This run uses the ASAP7 PDK with modified .lib files. The gates' delay, capacitance and power values were changed, so the results differ from those of the original ASAP7. The other PDK files (.lef, .gds, wire RC) are unchanged.

<file path="config.mk">
export PLATFORM = asap7
export DESIGN_NAME = rsbus_slot_scheduler
export DESIGN_NICKNAME = d
export VERILOG_FILES = /design/src/rtl/rsbus_slot_scheduler_pkg.sv /design/src/rtl/rsbus_slot_scheduler_rr_pri_picker.sv /design/src/rtl/rsbus_slot_scheduler.sv
export SDC_FILE = /design/constraint.sdc
export NUM_CORES = 1
export LEC_CHECK = 0
export BUFFER_PORTS_ARGS = -buffer_cell BUFx2_ASAP7_75t_R
export CAP_MARGIN = 20
export CORE_UTILIZATION = 45
export CORNER = TC
export CTS_CLUSTER_SIZE = 8
export DETAILED_ROUTE_END_ITERATION = 6
export GPL_ROUTABILITY_DRIVEN = 0
export PLACE_DENSITY = 0.72
export SYNTH_ARGS = -nofsm -noshare
export SYNTH_HDL_FRONTEND = slang
export SYNTH_SLANG_ARGS = --single-unit
export TC_NLDM_LIB_FILES = /design/modified/asap7sc7p5t_AO_RVT_TT_nldm_211120.lib /design/modified/asap7sc7p5t_INVBUF_RVT_TT_nldm_220122.lib /design/modified/asap7sc7p5t_OA_RVT_TT_nldm_211120.lib /design/modified/asap7sc7p5t_SIMPLE_RVT_TT_nldm_211120.lib /design/modified/asap7sc7p5t_SEQ_RVT_TT_nldm_220123.lib
</file>
<file path="constraint.sdc">
# times in ps, capacitances in fF
create_clock -name clk -period 670 [get_ports clk]
set_input_delay 67 -clock clk [delete_from_list [all_inputs] [get_ports clk]]
set_output_delay 67 -clock clk [all_outputs]
set_load 1 [all_outputs]
</file>
<file path="src/rtl/rsbus_slot_scheduler_pkg.sv">
// Ring bus types and slot-scheduler constants shared by the scheduler and its picker.
package rsbus_slot_scheduler_pkg;

   localparam int unsigned RSBUS_SHORT_WORDS = 2;
   localparam int unsigned RSBUS_LONG_WORDS  = 10;

   typedef logic [1:0] rsbus_pri_t;

   typedef struct packed {
      logic       valid;
      logic [2:0] tag;
   } rbus_ctrl_t;

   // The five header control bits sit at the top of the word.
   typedef struct packed {
      logic        frm_used;
      logic        frm_owned;
      rsbus_pri_t  frm_priority;
      logic        frm_len;
      logic [26:0] payload;
   } rbus_hdr_t;

   typedef union packed {
      rbus_hdr_t   header;
      logic [31:0] raw;
   } rbus_word_t;

   localparam int unsigned RSBUS_HDR_CTRL_W = 5;

   typedef enum logic [1:0] {
      ST_PASS,
      ST_FILL,
      ST_PAD
   } sched_state_t;

endpackage

</file>
<file path="src/rtl/rsbus_slot_scheduler_rr_pri_picker.sv">
// Priority picker: highest priority among eligible requesters, ties broken
// round-robin starting at rr_ptr.
module rsbus_rr_pri_picker
   import rsbus_slot_scheduler_pkg::*;
#(
   parameter int unsigned N_REQ = 4,
   parameter int unsigned PTR_W = 2
) (
   input  logic [N_REQ-1:0]   elig,
   input  logic [N_REQ*2-1:0] pri,
   input  logic [PTR_W-1:0]   rr_ptr,
   output logic [N_REQ-1:0]   win,
   output logic               any
);

   rsbus_pri_t       pri_a [N_REQ];
   rsbus_pri_t       max_pri;
   logic             found;
   logic [PTR_W-1:0] idx;

   // Unpack per-requester priorities.
   always_comb begin
      for (int unsigned k = 0; k < N_REQ; k++) begin
         pri_a[k] = pri[k*2 +: 2];
      end
   end

   // Find the top priority, then scan from rr_ptr for the first eligible at that level.
   always_comb begin
      max_pri = '0;
      found   = 1'b0;
      win     = '0;
      idx     = '0;
      for (int unsigned k = 0; k < N_REQ; k++) begin
         if (elig[k] && (pri_a[k] > max_pri)) begin
            max_pri = pri_a[k];
         end
      end
      for (int unsigned i = 0; i < N_REQ; i++) begin
         idx = PTR_W'((32'(rr_ptr) + i) % N_REQ);
         if (!found && elig[idx] && (pri_a[idx] == max_pri)) begin
            win[idx] = 1'b1;
            found    = 1'b1;
         end
      end
   end

   assign any = |elig;

endmodule

</file>
<file path="src/rtl/rsbus_slot_scheduler.sv">
// Ring slot scheduler: inserts local requester frames into free ring slots,
// passing used slots through with one cycle of latency.
module rsbus_slot_scheduler
   import rsbus_slot_scheduler_pkg::*;
#(
   parameter int unsigned N_REQ       = 4,
   parameter int unsigned SHORT_WORDS = RSBUS_SHORT_WORDS,
   parameter int unsigned LONG_WORDS  = RSBUS_LONG_WORDS
) (
   input  logic                                 clk,
   input  logic                                 rst,
   input  logic                                 i_sof,
   input  rbus_ctrl_t                           i_ctrl,
   input  rbus_word_t                           i_bus,
   output logic                                 o_sof,
   output rbus_ctrl_t                           o_ctrl,
   output rbus_word_t                           o_bus,
   input  logic [N_REQ-1:0]                     i_req,
   input  logic [N_REQ-1:0]                     i_req_long,
   input  logic [N_REQ*2-1:0]                   i_req_pri,
   input  logic [N_REQ*$bits(rbus_ctrl_t)-1:0]  i_req_ctrl,
   input  logic [N_REQ*$bits(rbus_word_t)-1:0]  i_req_bus,
   output logic [N_REQ-1:0]                     o_pop,
   output logic [N_REQ-1:0]                     o_grant,
   output logic                                 o_ovr_err
);

   localparam int unsigned PTR_W  = (N_REQ > 1) ? $clog2(N_REQ) : 1;
   localparam int unsigned CNT_W  = $clog2(LONG_WORDS + 1);
   localparam int unsigned WORD_W = $bits(rbus_word_t);
   localparam int unsigned CTRL_W = $bits(rbus_ctrl_t);
   localparam int unsigned HDR_W  = RSBUS_HDR_CTRL_W;

   sched_state_t       state_q, state_d;
   logic [CNT_W-1:0]   cnt_q, cnt_d;
   logic [PTR_W-1:0]   cur_q, cur_d;
   logic [PTR_W-1:0]   rr_q, rr_d;

   logic [N_REQ-1:0]   elig;
   logic [N_REQ-1:0]   win_oh;
   logic               any;
   logic               grant;
   logic [PTR_W-1:0]   win_idx;
   logic [PTR_W-1:0]   sel_idx;
   logic               fill_beat;
   logic               ovr;
   rbus_word_t         sel_word;
   rbus_ctrl_t         sel_ctrl;
   rbus_word_t         bus_d;
   rbus_ctrl_t         ctrl_d;

   logic                      sof_q;
   logic                      ctrl_valid_q;
   logic [CTRL_W-2:0]         ctrl_rest_q;
   logic [HDR_W-1:0]          hdr_q;
   logic [WORD_W-HDR_W-1:0]   data_q;

   // Eligibility: free slot header, requester ready, long frames only into long slots.
   always_comb begin
      elig = '0;
      for (int unsigned k = 0; k < N_REQ; k++) begin
         elig[k] = i_sof & ~i_bus.header.frm_used & i_req[k]
                 & (~i_req_long[k] | i_bus.header.frm_len);
      end
   end

   rsbus_rr_pri_picker #(
      .N_REQ (N_REQ),
      .PTR_W (PTR_W)
   ) u_picker (
      .elig   (elig),
      .pri    (i_req_pri),
      .rr_ptr (rr_q),
      .win    (win_oh),
      .any    (any)
   );

   assign grant     = any & ~rst;
   assign fill_beat = (state_q == ST_FILL) & ~i_sof;
   assign ovr       = (state_q == ST_FILL) & i_sof;
   assign sel_idx   = grant ? win_idx : cur_q;

   // Encode the one-hot winner and select the active requester's word.
   always_comb begin
      win_idx  = '0;
      sel_word = '0;
      sel_ctrl = '0;
      for (int unsigned k = 0; k < N_REQ; k++) begin
         if (win_oh[k]) begin
            win_idx = PTR_W'(k);
         end
      end
      for (int unsigned k = 0; k < N_REQ; k++) begin
         if (PTR_W'(k) == sel_idx) begin
            sel_word = i_req_bus[k*WORD_W +: WORD_W];
            sel_ctrl = i_req_ctrl[k*CTRL_W +: CTRL_W];
         end
      end
   end

   // Handshake outputs; all held low while in reset.
   always_comb begin
      o_grant   = '0;
      o_pop     = '0;
      o_ovr_err = 1'b0;
      if (!rst) begin
         o_ovr_err = ovr;
         if (grant) begin
            o_grant = win_oh;
            o_pop   = win_oh;
         end else if (fill_beat) begin
            o_pop[cur_q] = 1'b1;
         end
      end
   end

   // Next ring word: stamped header on grant, requester data in FILL, ring data otherwise.
   always_comb begin
      bus_d  = i_bus;
      ctrl_d = i_ctrl;
      if (grant) begin
         bus_d                  = sel_word;
         bus_d.header.frm_used  = 1'b1;
         bus_d.header.frm_owned = 1'b1;
         bus_d.header.frm_len   = i_req_long[win_idx];
         ctrl_d                 = sel_ctrl;
         ctrl_d.valid           = 1'b1;
      end else if (fill_beat) begin
         bus_d  = sel_word;
         ctrl_d = sel_ctrl;
      end else if ((state_q == ST_PAD) && !i_sof) begin
         ctrl_d.valid = 1'b0;
      end
   end

   // FSM next state: every sof re-arbitrates, which also aborts an unfinished FILL.
   always_comb begin
      state_d = state_q;
      cnt_d   = cnt_q;
      cur_d   = cur_q;
      rr_d    = rr_q;
      if (grant) begin
         state_d = ST_FILL;
         cnt_d   = i_req_long[win_idx] ? CNT_W'(LONG_WORDS - 1) : CNT_W'(SHORT_WORDS - 1);
         cur_d   = win_idx;
         rr_d    = (win_idx == PTR_W'(N_REQ - 1)) ? '0 : win_idx + 1'b1;
      end else if (i_sof) begin
         state_d = ST_PASS;
      end else if (state_q == ST_FILL) begin
         cnt_d = cnt_q - 1'b1;
         if (cnt_q == CNT_W'(1)) begin
            state_d = ST_PAD;
         end
      end
   end

   // State, counter, current winner and round-robin pointer.
   always_ff @(posedge clk) begin
      if (rst) begin
         state_q <= ST_PASS;
         cnt_q   <= '0;
         cur_q   <= '0;
         rr_q    <= '0;
      end else begin
         state_q <= state_d;
         cnt_q   <= cnt_d;
         cur_q   <= cur_d;
         rr_q    <= rr_d;
      end
   end

   // Control-bearing output flops: sof, valid and header control bits.
   always_ff @(posedge clk) begin
      if (rst) begin
         sof_q        <= 1'b0;
         ctrl_valid_q <= 1'b0;
         hdr_q        <= '0;
      end else begin
         sof_q        <= i_sof;
         ctrl_valid_q <= ctrl_d.valid;
         hdr_q        <= bus_d[WORD_W-1 -: HDR_W];
      end
   end

   // Data-only output flops, no reset.
   always_ff @(posedge clk) begin
      ctrl_rest_q <= ctrl_d[CTRL_W-2:0];
      data_q      <= bus_d[WORD_W-HDR_W-1:0];
   end

   assign o_sof  = sof_q;
   assign o_ctrl = {ctrl_valid_q, ctrl_rest_q};
   assign o_bus  = {hdr_q, data_q};

endmodule

</file>
<file path="asap7_excerpts/config.mk">
# Some lines of asap7/config.mk
# The design's config.mk overrides what is set with ?=.
export DONT_USE_CELLS          = *x1p*_ASAP7* *xp*_ASAP7*
export DONT_USE_CELLS          += SDF* ICG*
export IO_PLACER_H             ?= M4
export IO_PLACER_V             ?= M5
export MIN_ROUTING_LAYER       ?= M2
export MIN_CLK_ROUTING_LAYER   ?= M4
export MAX_ROUTING_LAYER       ?= M7
</file>
<file path="asap7_excerpts/tech.lef">
# Some lines of asap7/lef/asap7_tech_1x_201209.lef
LAYER M1
  TYPE ROUTING ;
  DIRECTION VERTICAL ;
  PITCH 0.036 ;
  WIDTH 0.018 ;
END M1
LAYER M2
  TYPE ROUTING ;
  DIRECTION HORIZONTAL ;
  WIDTH 0.018 ;
  PITCH 0.045 0.036 ;
END M2
LAYER M3
  TYPE ROUTING ;
  DIRECTION VERTICAL ;
  PITCH 0.036 ;
  WIDTH 0.018 ;
END M3
LAYER M4
  TYPE ROUTING ;
  DIRECTION HORIZONTAL ;
  PITCH 0.048 ;
  WIDTH 0.024 ;
END M4
LAYER M5
  TYPE ROUTING ;
  DIRECTION VERTICAL ;
  PITCH 0.048 ;
  WIDTH 0.024 ;
END M5
LAYER M6
  TYPE ROUTING ;
  DIRECTION HORIZONTAL ;
  PITCH 0.064 ;
  WIDTH 0.032 ;
END M6
LAYER M7
  TYPE ROUTING ;
  DIRECTION VERTICAL ;
  PITCH 0.064 ;
  WIDTH 0.032 ;
  TYPE ROUTING ;
  DIRECTION VERTICAL ;
END M7
# Some lines of asap7/lef/asap7sc7p5t_28_R_1x_220121a.lef
SITE asap7sc7p5t
  CLASS CORE ;
  SIZE 0.054 BY 0.270 ;
END asap7sc7p5t
</file>
<file path="asap7_excerpts/setRC.tcl">
# Some lines of asap7/setRC.tcl
# Resistance in kohm and capacitance in fF, per um of wire. Final timing uses extracted values instead.
set_layer_rc -layer M2 -resistance 4.62311E-02 -capacitance 1.84542E-01
set_layer_rc -layer M3 -resistance 3.63251E-02 -capacitance 1.53955E-01
set_layer_rc -layer M4 -resistance 2.03083E-02 -capacitance 1.89434E-01
set_layer_rc -layer M5 -resistance 1.93005E-02 -capacitance 1.71593E-01
set_layer_rc -layer M6 -resistance 1.18619E-02 -capacitance 1.76146E-01
set_layer_rc -layer M7 -resistance 1.25311E-02 -capacitance 1.47030E-01
set_wire_rc -signal -resistance 3.23151E-02 -capacitance 1.73323E-01
set_wire_rc -clock -resistance 5.13971E-02 -capacitance 1.44549E-01
</file>
<file path="asap7_excerpts/modified/cells.lib">
/* modified .lib (not the original values) */
/* Excerpt of the modified library that the flow read. It holds, for a selection of cell families,
   the type with the most instances after synthesis. It also covers part of the worst setup path
   after synthesis. Delay tables are given for some arcs of that path, cut to the rows and columns
   near its slews and loads. Where several tables fit an arc's edges, the slowest sets its delay;
   tables that set no delay on this path are left out. The other tables are samples, cut to their
   first index points. Units and nominal conditions, the same in each file, are given once. Other
   cells, attributes and tables are omitted. */
/* /design/modified/asap7sc7p5t_AO_RVT_TT_nldm_211120.lib (modified) */
library (asap7sc7p5t_AO_RVT_TT_nldm_211120) {
  delay_model : table_lookup;
  capacitive_load_unit (1,ff);
  leakage_power_unit : "1pW";
  time_unit : "1ps";
  voltage_unit : "1V";
  nom_voltage : 0.7;
  lu_table_template (delay_template_7x7_x1) {
    variable_1 : input_net_transition;
    variable_2 : total_output_net_capacitance;
  }
  power_lut_template (power_template_7x7_x1) {
    variable_1 : input_transition_time;
    variable_2 : total_output_net_capacitance;
  }
  cell (AO211x2_ASAP7_75t_R) {
    area : 0.23328;
    leakage_power () {
      value : 73.2283;
    }
    pin (Y) {
      direction : output;
      function : "(A1 * A2) + (B) + (C)";
      max_capacitance : 92.16;
      internal_power () {
        related_pin : "C";
        when : "(!A1 * !A2 * !B)";
        rise_power (power_template_7x7_x1) {
          index_1 ("5, 10, 20");
          index_2 ("1.44, 2.88, 5.76");
          values ( \
            "0.159198, 0.167639, 0.176765", \
            "0.151411, 0.159617, 0.168631", \
            "0.140986, 0.146644, 0.154752" \
          );
        }
      }
    }
    pin (A1) {
      direction : input;
      capacitance : 0.669442;
    }
    pin (A2) {
      direction : input;
      capacitance : 0.630769;
    }
    pin (B) {
      direction : input;
      capacitance : 0.606899;
    }
    pin (C) {
      direction : input;
      capacitance : 0.636303;
    }
  }
  cell (AO21x1_ASAP7_75t_R) {
    area : 0.08748;
    pin (Y) {
      direction : output;
      function : "(A1 * A2) + (B)";
      max_capacitance : 46.08;
      timing () {
        related_pin : "A1";
        timing_sense : positive_unate;
        timing_type : combinational;
        cell_rise (delay_template_7x7_x1) {
          index_1 ("10, 20, 40");
          index_2 ("1.44, 2.88");
          values ( \
            "16.5735, 21.2507", \
            "18.1784, 22.8651", \
            "20.7239, 25.4906" \
          );
        }
      }
    }
    pin (A1) {
      direction : input;
      capacitance : 0.411459;
    }
    pin (A2) {
      direction : input;
      capacitance : 0.421815;
    }
    pin (B) {
      direction : input;
      capacitance : 0.422345;
    }
  }
}
/* /design/modified/asap7sc7p5t_INVBUF_RVT_TT_nldm_220122.lib (modified) */
library (asap7sc7p5t_INVBUF_RVT_TT_nldm_211120) {
  lu_table_template (delay_template_7x7_x1) {
    variable_1 : input_net_transition;
    variable_2 : total_output_net_capacitance;
  }
  cell (BUFx2_ASAP7_75t_R) {
    area : 0.0729;
    leakage_power () {
      value : 50.4776;
    }
    pin (Y) {
      direction : output;
      function : "A";
      max_capacitance : 92.16;
    }
    pin (A) {
      direction : input;
      capacitance : 0.395366;
    }
  }
  cell (BUFx3_ASAP7_75t_R) {
    area : 0.08748;
    pin (Y) {
      direction : output;
      function : "A";
      max_capacitance : 92.16;
      timing () {
        related_pin : "A";
        timing_sense : positive_unate;
        timing_type : combinational;
        cell_fall (delay_template_7x7_x1) {
          index_1 ("5, 10");
          index_2 ("2.88, 5.76, 11.52");
          values ( \
            "24.7154, 29.6393, 38.3508", \
            "26.942, 31.8639, 40.605" \
          );
        }
      }
    }
    pin (A) {
      direction : input;
      capacitance : 0.465897;
    }
  }
  cell (INVx1_ASAP7_75t_R) {
    area : 0.04374;
    leakage_power () {
      value : 40.4155;
    }
    pin (Y) {
      direction : output;
      function : "!A";
      max_capacitance : 46.08;
      timing () {
        related_pin : "A";
        timing_sense : negative_unate;
        timing_type : combinational;
        cell_fall (delay_template_7x7_x1) {
          index_1 ("5, 10");
          index_2 ("0.72, 1.44");
          values ( \
            "6.66575, 9.3198", \
            "8.56145, 11.2772" \
          );
        }
      }
    }
    pin (A) {
      direction : input;
      capacitance : 0.632327;
    }
  }
}
/* /design/modified/asap7sc7p5t_OA_RVT_TT_nldm_211120.lib (modified) */
library (asap7sc7p5t_OA_RVT_TT_nldm_211120) {
  lu_table_template (delay_template_7x7_x1) {
    variable_1 : input_net_transition;
    variable_2 : total_output_net_capacitance;
  }
  power_lut_template (power_template_7x7_x1) {
    variable_1 : input_transition_time;
    variable_2 : total_output_net_capacitance;
  }
  cell (OA211x2_ASAP7_75t_R) {
    area : 0.11664;
    pin (Y) {
      direction : output;
      function : "(A1 * B * C) + (A2 * B * C)";
      max_capacitance : 92.16;
      timing () {
        related_pin : "B";
        timing_sense : positive_unate;
        timing_type : combinational;
        when : "(A1 * A2 * C)";
        cell_fall (delay_template_7x7_x1) {
          index_1 ("5, 10");
          index_2 ("1.44, 2.88");
          values ( \
            "34.7391, 38.7081", \
            "36.467, 40.4693" \
          );
        }
      }
    }
    pin (A1) {
      direction : input;
      capacitance : 0.375831;
    }
    pin (A2) {
      direction : input;
      capacitance : 0.398019;
    }
    pin (B) {
      direction : input;
      capacitance : 0.303235;
    }
    pin (C) {
      direction : input;
      capacitance : 0.31143;
    }
  }
  cell (OA21x2_ASAP7_75t_R) {
    area : 0.10206;
    leakage_power () {
      value : 90.6892;
    }
    pin (Y) {
      direction : output;
      function : "(A1 * B) + (A2 * B)";
      max_capacitance : 92.16;
      internal_power () {
        related_pin : "B";
        when : "(!A1 * A2)";
        rise_power (power_template_7x7_x1) {
          index_1 ("5, 10, 20");
          index_2 ("1.44, 2.88, 5.76");
          values ( \
            "0.329533, 0.345458, 0.361615", \
            "0.322508, 0.337953, 0.354522", \
            "0.314569, 0.321719, 0.339715" \
          );
        }
      }
    }
    pin (A1) {
      direction : input;
      capacitance : 0.427107;
    }
    pin (A2) {
      direction : input;
      capacitance : 0.450366;
    }
    pin (B) {
      direction : input;
      capacitance : 0.440944;
    }
  }
}
/* /design/modified/asap7sc7p5t_SIMPLE_RVT_TT_nldm_211120.lib (modified) */
library (asap7sc7p5t_SIMPLE_RVT_TT_nldm_211120) {
  lu_table_template (delay_template_7x7_x1) {
    variable_1 : input_net_transition;
    variable_2 : total_output_net_capacitance;
  }
  cell (AND3x1_ASAP7_75t_R) {
    area : 0.08748;
    leakage_power () {
      value : 44.3344;
    }
    pin (Y) {
      direction : output;
      function : "(A * B * C)";
      max_capacitance : 46.08;
      timing () {
        related_pin : "A";
        timing_sense : positive_unate;
        timing_type : combinational;
        cell_rise (delay_template_7x7_x1) {
          index_1 ("20, 40");
          index_2 ("0.72, 1.44, 2.88");
          values ( \
            "27.1077, 30.9761, 37.6917", \
            "32.1755, 36.1601, 42.9607" \
          );
        }
      }
    }
    pin (A) {
      direction : input;
      capacitance : 0.595653;
    }
    pin (B) {
      direction : input;
      capacitance : 0.558545;
    }
    pin (C) {
      direction : input;
      capacitance : 0.557813;
    }
  }
  cell (NAND2x1_ASAP7_75t_R) {
    area : 0.08748;
    leakage_power () {
      value : 61.1278;
    }
    pin (Y) {
      direction : output;
      function : "(!A) + (!B)";
      max_capacitance : 46.08;
      timing () {
        related_pin : "A";
        timing_sense : negative_unate;
        timing_type : combinational;
        cell_rise (delay_template_7x7_x1) {
          index_1 ("5, 10, 20");
          index_2 ("0.72, 1.44, 2.88");
          values ( \
            "12.7638, 16.4098, 23.521", \
            "14.8738, 18.6394, 25.7269", \
            "19.3734, 23.068, 30.2434" \
          );
        }
      }
    }
    pin (A) {
      direction : input;
      capacitance : 0.821852;
    }
    pin (B) {
      direction : input;
      capacitance : 0.821975;
    }
  }
  cell (NOR2x1_ASAP7_75t_R) {
    area : 0.08748;
    leakage_power () {
      value : 68.1121;
    }
    pin (Y) {
      direction : output;
      function : "(!A * !B)";
      max_capacitance : 46.08;
      timing () {
        related_pin : "A";
        timing_sense : negative_unate;
        timing_type : combinational;
        cell_rise (delay_template_7x7_x1) {
          index_1 ("5, 10, 20");
          index_2 ("0.72, 1.44, 2.88");
          values ( \
            "8.64141, 11.2537, 16.3999", \
            "10.0414, 12.6743, 17.8473", \
            "12.2642, 15.1939, 20.3946" \
          );
        }
      }
    }
    pin (A) {
      direction : input;
      capacitance : 0.801088;
    }
    pin (B) {
      direction : input;
      capacitance : 0.813744;
    }
  }
  cell (OR2x2_ASAP7_75t_R) {
    area : 0.08748;
    pin (Y) {
      direction : output;
      function : "(A) + (B)";
      max_capacitance : 92.16;
      timing () {
        related_pin : "B";
        timing_sense : positive_unate;
        timing_type : combinational;
        cell_fall (delay_template_7x7_x1) {
          index_1 ("10, 20");
          index_2 ("1.44, 2.88, 5.76");
          values ( \
            "20.2429, 23.1189, 27.9022", \
            "22.9502, 25.8267, 30.6141" \
          );
        }
      }
    }
    pin (A) {
      direction : input;
      capacitance : 0.374971;
    }
    pin (B) {
      direction : input;
      capacitance : 0.385365;
    }
  }
  cell (OR3x1_ASAP7_75t_R) {
    area : 0.08748;
    leakage_power () {
      value : 49.3933;
    }
    pin (Y) {
      direction : output;
      function : "(A) + (B) + (C)";
      max_capacitance : 46.08;
    }
    pin (A) {
      direction : input;
      capacitance : 0.437717;
    }
    pin (B) {
      direction : input;
      capacitance : 0.409266;
    }
    pin (C) {
      direction : input;
      capacitance : 0.409478;
    }
  }
  cell (XNOR2x2_ASAP7_75t_R) {
    area : 0.16038;
    leakage_power () {
      value : 141.922;
    }
    pin (Y) {
      direction : output;
      function : "(A * B) + (!A * !B)";
      max_capacitance : 92.16;
      timing () {
        related_pin : "A";
        timing_sense : positive_unate;
        timing_type : combinational;
        when : "B";
        cell_rise (delay_template_7x7_x1) {
          index_1 ("5, 10, 20");
          index_2 ("1.44, 2.88");
          values ( \
            "23.2379, 27.1596", \
            "24.4631, 28.3843", \
            "26.8487, 30.757" \
          );
        }
      }
    }
    pin (A) {
      direction : input;
      capacitance : 1.06992;
    }
    pin (B) {
      direction : input;
      capacitance : 1.03438;
    }
  }
}
/* /design/modified/asap7sc7p5t_SEQ_RVT_TT_nldm_220123.lib (modified) */
library (asap7sc7p5t_SEQ_RVT_TT_nldm_220123) {
  lu_table_template (delay_template_7x7) {
    variable_1 : input_net_transition;
    variable_2 : total_output_net_capacitance;
  }
  power_lut_template (passive_power_template_7x1) {
    variable_1 : input_transition_time;
  }
  cell (DFFHQNx1_ASAP7_75t_R) {
    area : 0.2916;
    leakage_power () {
      value : 192.979;
    }
    pin (QN) {
      direction : output;
      function : "IQN";
      max_capacitance : 46.08;
      timing () {
        related_pin : "CLK";
        timing_sense : non_unate;
        timing_type : rising_edge;
        cell_rise (delay_template_7x7) {
          index_1 ("5, 10, 20");
          index_2 ("0.72, 1.44");
          values ( \
            "51.5742, 56.9344", \
            "53.4724, 58.8387", \
            "57.0566, 62.4243" \
          );
        }
      }
    }
    pin (CLK) {
      direction : input;
      capacitance : 0.365547;
      internal_power () {
        when : "(!D * !QN)";
        fall_power (passive_power_template_7x1) {
          index_1 ("5, 10");
          values ( \
            "1.07308, 1.06666" \
          );
        }
      }
    }
    pin (D) {
      direction : input;
      capacitance : 0.430293;
    }
    ff (IQN,IQNN) {
      clocked_on : "CLK";
      next_state : "!D";
    }
  }
}
</file>
The following results are with the modified .lib, not the original.
* Use of the excerpt's cells after synthesis
** Instances and area
- OA21x2 :: number 73, area 7.450 µm²
- INVx1 :: number 56, area 2.449 µm²
- AND3x1 :: number 50, area 4.374 µm²
- AO211x2 :: number 49, area 11.431 µm²
- DFFHQNx1 :: number 47, area 13.705 µm²
- BUFx2 :: number 40, area 2.916 µm²
- AO21x1 :: number 29, area 2.537 µm²
- NAND2x1 :: number 21, area 1.837 µm²
- OR3x1 :: number 18, area 1.575 µm²
- OR2x2 :: number 17, area 1.487 µm²
- OA211x2 :: number 16, area 1.866 µm²
- BUFx3 :: number 9, area 0.787 µm²
- XNOR2x2 :: number 4, area 0.642 µm²
- NOR2x1 :: number 3, area 0.262 µm²
- other types (27) :: number 144, area 20.966 µm²
- all cells :: number 576, area 74.285 µm²

* Cell delays on the worst setup path before layout
No wires, ideal clock.
** Start of the path
- Kind :: input to output
- Arrival at the input port :: 67.0 ps
** Arc by arc
- INVx1 :: pins A to Y, edges rise to fall, input slew 0.0 ps, output load 0.73 fF, arc delay 4.8 ps, output arrival 71.8 ps
- OA21x2 :: pins A2 to Y, edges fall to fall, input slew 6.5 ps, output load 0.47 fF, arc delay 21.6 ps, output arrival 93.4 ps
- BUFx3 :: pins A to Y, edges fall to fall, input slew 8.0 ps, output load 4.22 fF, arc delay 28.3 ps, output arrival 121.8 ps
- AOI22x1 :: pins A1 to Y, edges fall to rise, input slew 18.6 ps, output load 3.64 fF, arc delay 21.6 ps, output arrival 143.4 ps
- AND3x1 :: pins A to Y, edges rise to rise, input slew 32.7 ps, output load 1.22 fF, arc delay 33.1 ps, output arrival 176.5 ps
- OA22x2 :: pins B2 to Y, edges rise to rise, input slew 18.2 ps, output load 1.56 fF, arc delay 25.1 ps, output arrival 201.6 ps
- AO21x2 :: pins A2 to Y, edges rise to rise, input slew 12.6 ps, output load 3.39 fF, arc delay 21.4 ps, output arrival 223.0 ps
- AO21x1 :: pins A1 to Y, edges rise to rise, input slew 16.1 ps, output load 2.65 fF, arc delay 21.5 ps, output arrival 244.5 ps
- OR3x1 :: pins B to Y, edges rise to rise, input slew 21.4 ps, output load 0.96 fF, arc delay 16.7 ps, output arrival 261.2 ps
- OAI21x1 :: pins B to Y, edges rise to fall, input slew 10.1 ps, output load 1.21 fF, arc delay 11.1 ps, output arrival 272.3 ps
- OR2x2 :: pins B to Y, edges fall to fall, input slew 16.4 ps, output load 0.30 fF, arc delay 19.7 ps, output arrival 292.0 ps
- OA211x2 :: pins B to Y, edges fall to fall, input slew 6.6 ps, output load 0.40 fF, arc delay 32.4 ps, output arrival 324.4 ps
- BUFx2 :: pins A to Y, edges fall to fall, input slew 11.9 ps, output load 1.42 fF, arc delay 27.3 ps, output arrival 351.7 ps
- AO21x1 :: pins B to Y, edges fall to fall, input slew 12.6 ps, output load 0.40 fF, arc delay 16.7 ps, output arrival 368.4 ps
- BUFx2 :: pins A to Y, edges fall to fall, input slew 6.6 ps, output load 1.00 fF, arc delay 23.7 ps, output arrival 392.0 ps
** At the end point
- Arrival :: 392.0 ps
- Data required time :: 603.0 ps
- Setup slack :: 211.0 ps

The following results are with the modified .lib, not the original.
==> impl_metrics.env <==
export IMPL_holdWs_ps=8.93
export IMPL_viasPerCell=7.38
export IMPL_drcViolationCount=0
export IMPL_floorplan_core_area_sq_um=162
export IMPL_area_growth_syn_to_layout_pct=23.5
export IMPL_setup_tns_ps=0
export IMPL_arrival_ps=536
export IMPL_rows=47
export IMPL_synth_xor_area_share_pct=1.08
export IMPL_finalNonFillerCells=876
export IMPL_syn_inst_count=576
export IMPL_layout_area_seq_sq_um=13.7
export IMPL_post_route_min_period_ps=603
export IMPL_drt_pass1_iterations=4
export IMPL_route_detailed_wl_per_inst_microns=2.42
export IMPL_ys_flop_type="DFFHQNx1_ASAP7_75t_R"
export IMPL_fraction_of_the_mapped_netlist_area_in_compound_gates_pct=50.1
export IMPL_cp_slowest_cell="DFFHQNx1_ASAP7_75t_R"
export IMPL_clock_power_share_pct=11.8
export IMPL_static_leakage_power_nw=36.5
export IMPL_postRouteAntennaNets=0
export IMPL_cts_setup_buffers=0
export IMPL_postSynthRegisterBits=47
export IMPL_initial_core_util_pct=45.7
export IMPL_power_per_cell_area_nw_per_um2=5280
export IMPL_grt_setup_unrepaired="false"
export IMPL_worstSetupPathType="flip-flop to output pin"
export IMPL_setup_reg_to_reg_worst_slack_ps=70
export IMPL_synth_largest_type_area_fraction_pct=18.4
export IMPL_clock_root_buffer="BUFx4_ASAP7_75t_R"
export IMPL_cts_resized_gates=0
export IMPL_post_route_cells_drive_above_1_share_pct=65.5
export IMPL_ff2ff_path_depth=13
export IMPL_synth_sequential_area_ratio_pct=18.4
export IMPL_place_detailed_hpwl_microns=1690
export IMPL_chipHeight_microns=14.8
export IMPL_timing_fmax_mhz=1660
export IMPL_detailed_place_area_sq_um=91.0
export IMPL_switching_share_pct=23.5
export IMPL_clock_tree_from_tritoncts="built"
export IMPL_synth_simple_area_share_pct=20.6
export IMPL_yosys_area_top_type="DFFHQNx1_ASAP7_75t_R"
export IMPL_final_number_of_hold_violating_endpoints=0
export IMPL_timing_critical_path_from="rr_q[0]"
export IMPL_path_delay_family="compound AO/OA/AOI/OAI gates"
export IMPL_grt_start_max_net_pins=63
export IMPL_timing_max_slew_rel_slack_pct=30.7
export IMPL_cts_hold_fix_buffers=0
export IMPL_multi_input_comb_area_sq_um=53.3
export IMPL_max_cap_viol_count=0
export IMPL_sequential_share_of_power_pct=38.8
export IMPL_worstSetupPathDepth=13
export IMPL_hold_path_depth=2
export IMPL_timing_critical_path_from_type="flip-flop"
export IMPL_path_cells="INVx1 -> OA211x2 -> AO21x1 -> OA31x2 -> OR4x1 -> AOI221x1 -> AO21x1 -> OR3x1 -> OAI21x1 -> OR2x2 -> OA211x2 -> AO21x1 -> BUFx2"
export IMPL_synth_warning_count=1
export IMPL_cts_made_buffers=5
export IMPL_die_w_microns=14.8
export IMPL_slowest_delay_ps=91
export IMPL_hold_start="rst"
export IMPL_path_common_cell="AO21x1_ASAP7_75t_R"
export IMPL_clk_path_buf_depth=2
export IMPL_wire_length_of_the_first_global_routing_pass_microns=3260
export IMPL_synth_comb_area_leader="compound AO/OA/AOI/OAI gates"
export IMPL_totalPowerFinal_mw=0.485
export IMPL_final_setup_viol_count=0
export IMPL_synthesis_area_per_instance_sq_um=0.129
export IMPL_antennaDiodeCount=0
export IMPL_async_reset_ff_share_pct=0
export IMPL_drt_total_wl_microns=2120
export IMPL_highest_ir_drop_seen_on_vdd_v=0.00155
export IMPL_synth_top_area_cells="DFFHQNx1_ASAP7_75t_R (18%), AO211x2_ASAP7_75t_R (15%), AO31x2_ASAP7_75t_R (10%), OA21x2_ASAP7_75t_R (10%), AND3x1_ASAP7_75t_R (5.9%)"
export IMPL_synthesis_nets=775
export IMPL_finalCritPeriodShare_pct=89.9
export IMPL_final_setup_skew_ps=4.27
export IMPL_ios=245
export IMPL_postLayoutCellArea_sq_um=91.8
export IMPL_worstHoldPathType="primary input to flip-flop"
export IMPL_worstHoldEndpoint="state_q[0]"
export IMPL_num_fill_cells=880
export IMPL_first_global_vias=6402
export IMPL_internal_power_mw=0.371
export IMPL_worst_endpoint_required_ps=603
export IMPL_crit_reg2reg_launch="rr_q[1]"
export IMPL_gr_util_all_layers_pct=11.5
export IMPL_yosys_cell_types_count=41
export IMPL_clk_latency_ps=76
export IMPL_worst_path_buf_inv=2
export IMPL_critPathCaptureType="output pin"
export IMPL_timing_critical_path_fanout_max=14
export IMPL_global_route_overflow_total=0
export IMPL_adder_cell_fraction_of_synth_area_pct=0
export IMPL_dr_total_vias=6464
export IMPL_top_library_cells_by_usage_in_the_layout_fill_and_taps_aside="BUFx2_ASAP7_75t_R (245), OA21x2_ASAP7_75t_R (73), INVx1_ASAP7_75t_R (56), AND3x1_ASAP7_75t_R (50), AO211x2_ASAP7_75t_R (49)"
export IMPL_port_buffer_count=244
export IMPL_layout_commonest_cell="BUFx2_ASAP7_75t_R"
export IMPL_p_sw_mw=0.114
export IMPL_placed_cells=868
export IMPL_combPwrFrac_pct=49.4
export IMPL_timing_max_transition_violations_final=0
export IMPL_clkSinkCount=47
export IMPL_first_iter_violations=97
export IMPL_status="completed"
export IMPL_nets=980
export IMPL_cts_clk_pin_slew_worst_paths_ps=33
export IMPL_worstReg2RegEnd="ctrl_valid_q"
export IMPL_design_die_area_sq_um=220
export IMPL_cts_htree_levels=2
export IMPL_actual_transition_at_the_worst_max_transition_pin_ps=222
export IMPL_synthesis_area_sq_um=74.3
registers in the layout, summed over array words and instances, names as in the netlist:
| signal | cells |
|---|---|
| data_q | 27 |
| hdr_q | 5 |
| cnt_q | 4 |
| ctrl_rest_q | 3 |
| cur_q | 2 |
| rr_q | 2 |
| state_q | 2 |
| ctrl_valid_q | 1 |
| o_sof | 1 |
synthesized netlist by cell type, types with 3 or more instances:
| cell type | number |
|---|---|
| OA21x2_ASAP7_75t_R | 73 |
| INVx1_ASAP7_75t_R | 56 |
| AND3x1_ASAP7_75t_R | 50 |
| AO211x2_ASAP7_75t_R | 49 |
| DFFHQNx1_ASAP7_75t_R | 47 |
| AND2x2_ASAP7_75t_R | 44 |
| BUFx2_ASAP7_75t_R | 40 |
| AO31x2_ASAP7_75t_R | 32 |
| AO21x1_ASAP7_75t_R | 29 |
| NAND2x1_ASAP7_75t_R | 21 |
| OR3x1_ASAP7_75t_R | 18 |
| OR2x2_ASAP7_75t_R | 17 |
| OA211x2_ASAP7_75t_R | 16 |
| AOI21x1_ASAP7_75t_R | 10 |
| BUFx3_ASAP7_75t_R | 9 |
| AO221x1_ASAP7_75t_R | 7 |
| BUFx6f_ASAP7_75t_R | 6 |
| AO32x1_ASAP7_75t_R | 4 |
| AOI211x1_ASAP7_75t_R | 4 |
| OA31x2_ASAP7_75t_R | 4 |
| XNOR2x2_ASAP7_75t_R | 4 |
| AND4x1_ASAP7_75t_R | 3 |
| AO22x1_ASAP7_75t_R | 3 |
| AOI221x1_ASAP7_75t_R | 3 |
| NOR2x1_ASAP7_75t_R | 3 |
| OAI21x1_ASAP7_75t_R | 3 |
| OR4x1_ASAP7_75t_R | 3 |
logic make-up (layout without fill, tap and decap cells):
kind of cell,after synthesis,after routing
AOI/OAI and AO/OA,243,243
buffers and inverters,114,320
and+or+nand+nor,167,167
DFF,47,47
xor gates and xnor gates,5,5
power groups by stage:
| stage | clock (mW) | combinational (mW) | sequential [mW] |
|---|---|---|---|
| global placement | 0 | 0.237 | 0.195 |
| floorplan | 0 | 0.190 | 0.193 |
| CTS | 0.0579 | 0.239 | 0.188 |
| finish | 0.0572 | 0.239 | 0.188 |
| detailed placement | 0 | 0.239 | 0.195 |
| global route | 0.0602 | 0.249 | 0.189 |
area by class of cell:
| cell class | count | share of cell area, % |
|---|---|---|
| multi-input cells | 415 | 58.1 |
| repair buffers | 254 | 20.3 |
| flip-flops and latches | 47 | 14.9 |
| well taps | 94 | 2.99 |
| inverters | 58 | 2.80 |
| clock buffers | 6 | 0.636 |
| clock inverters | 2 | 0.191 |
worst max-delay path by stage:
stage                               to  slack, ps
after global routing          o_pop[2]         44
after global placement    ctrl_valid_q         93
after CTS                     o_pop[0]         69
final                         o_pop[0]         67
after floorplan               o_pop[0]        211
after detailed placement  ctrl_valid_q         85
routing by layer:
metal | track usage [%] | vias up | routed length [microns]
M7 | 0 | - | 0
M1 | - | 2494 | -
M5 | 5.74 | 2 | 162
M2 | 25.5 | 3323 | 780
M4 | 3.61 | 136 | 238
M6 | 0 | 0 | 0
M3 | 21.5 | 509 | 937
per-stage QoR:
stage / utilization (%) / worst slack (ps)
finish: 56.5 / 67.5
detailed placement: 56.0 / 84.8
global placement: 56.0 / 92.5
global route: 56.5 / 43.6
CTS: 56.5 / 68.7
floorplan: - / 211
worst reg2reg max path, stage by stage (launching register included):
cell and delay [ps]:
DFFHQNx1_ASAP7_75t_R 131, INVx2_ASAP7_75t_R 56, NAND2x1_ASAP7_75t_R 33, OA21x2_ASAP7_75t_R 26, AO21x1_ASAP7_75t_R 20, AND2x2_ASAP7_75t_R 23, AOI221x1_ASAP7_75t_R 23, NAND2x1_ASAP7_75t_R 32
OA31x2_ASAP7_75t_R 36, OA211x2_ASAP7_75t_R 31, BUFx3_ASAP7_75t_R 67, OA21x2_ASAP7_75t_R 65, AO221x1_ASAP7_75t_R 22, OA211x2_ASAP7_75t_R 24
No activity file was read; power rests on OpenSTA's default activity.
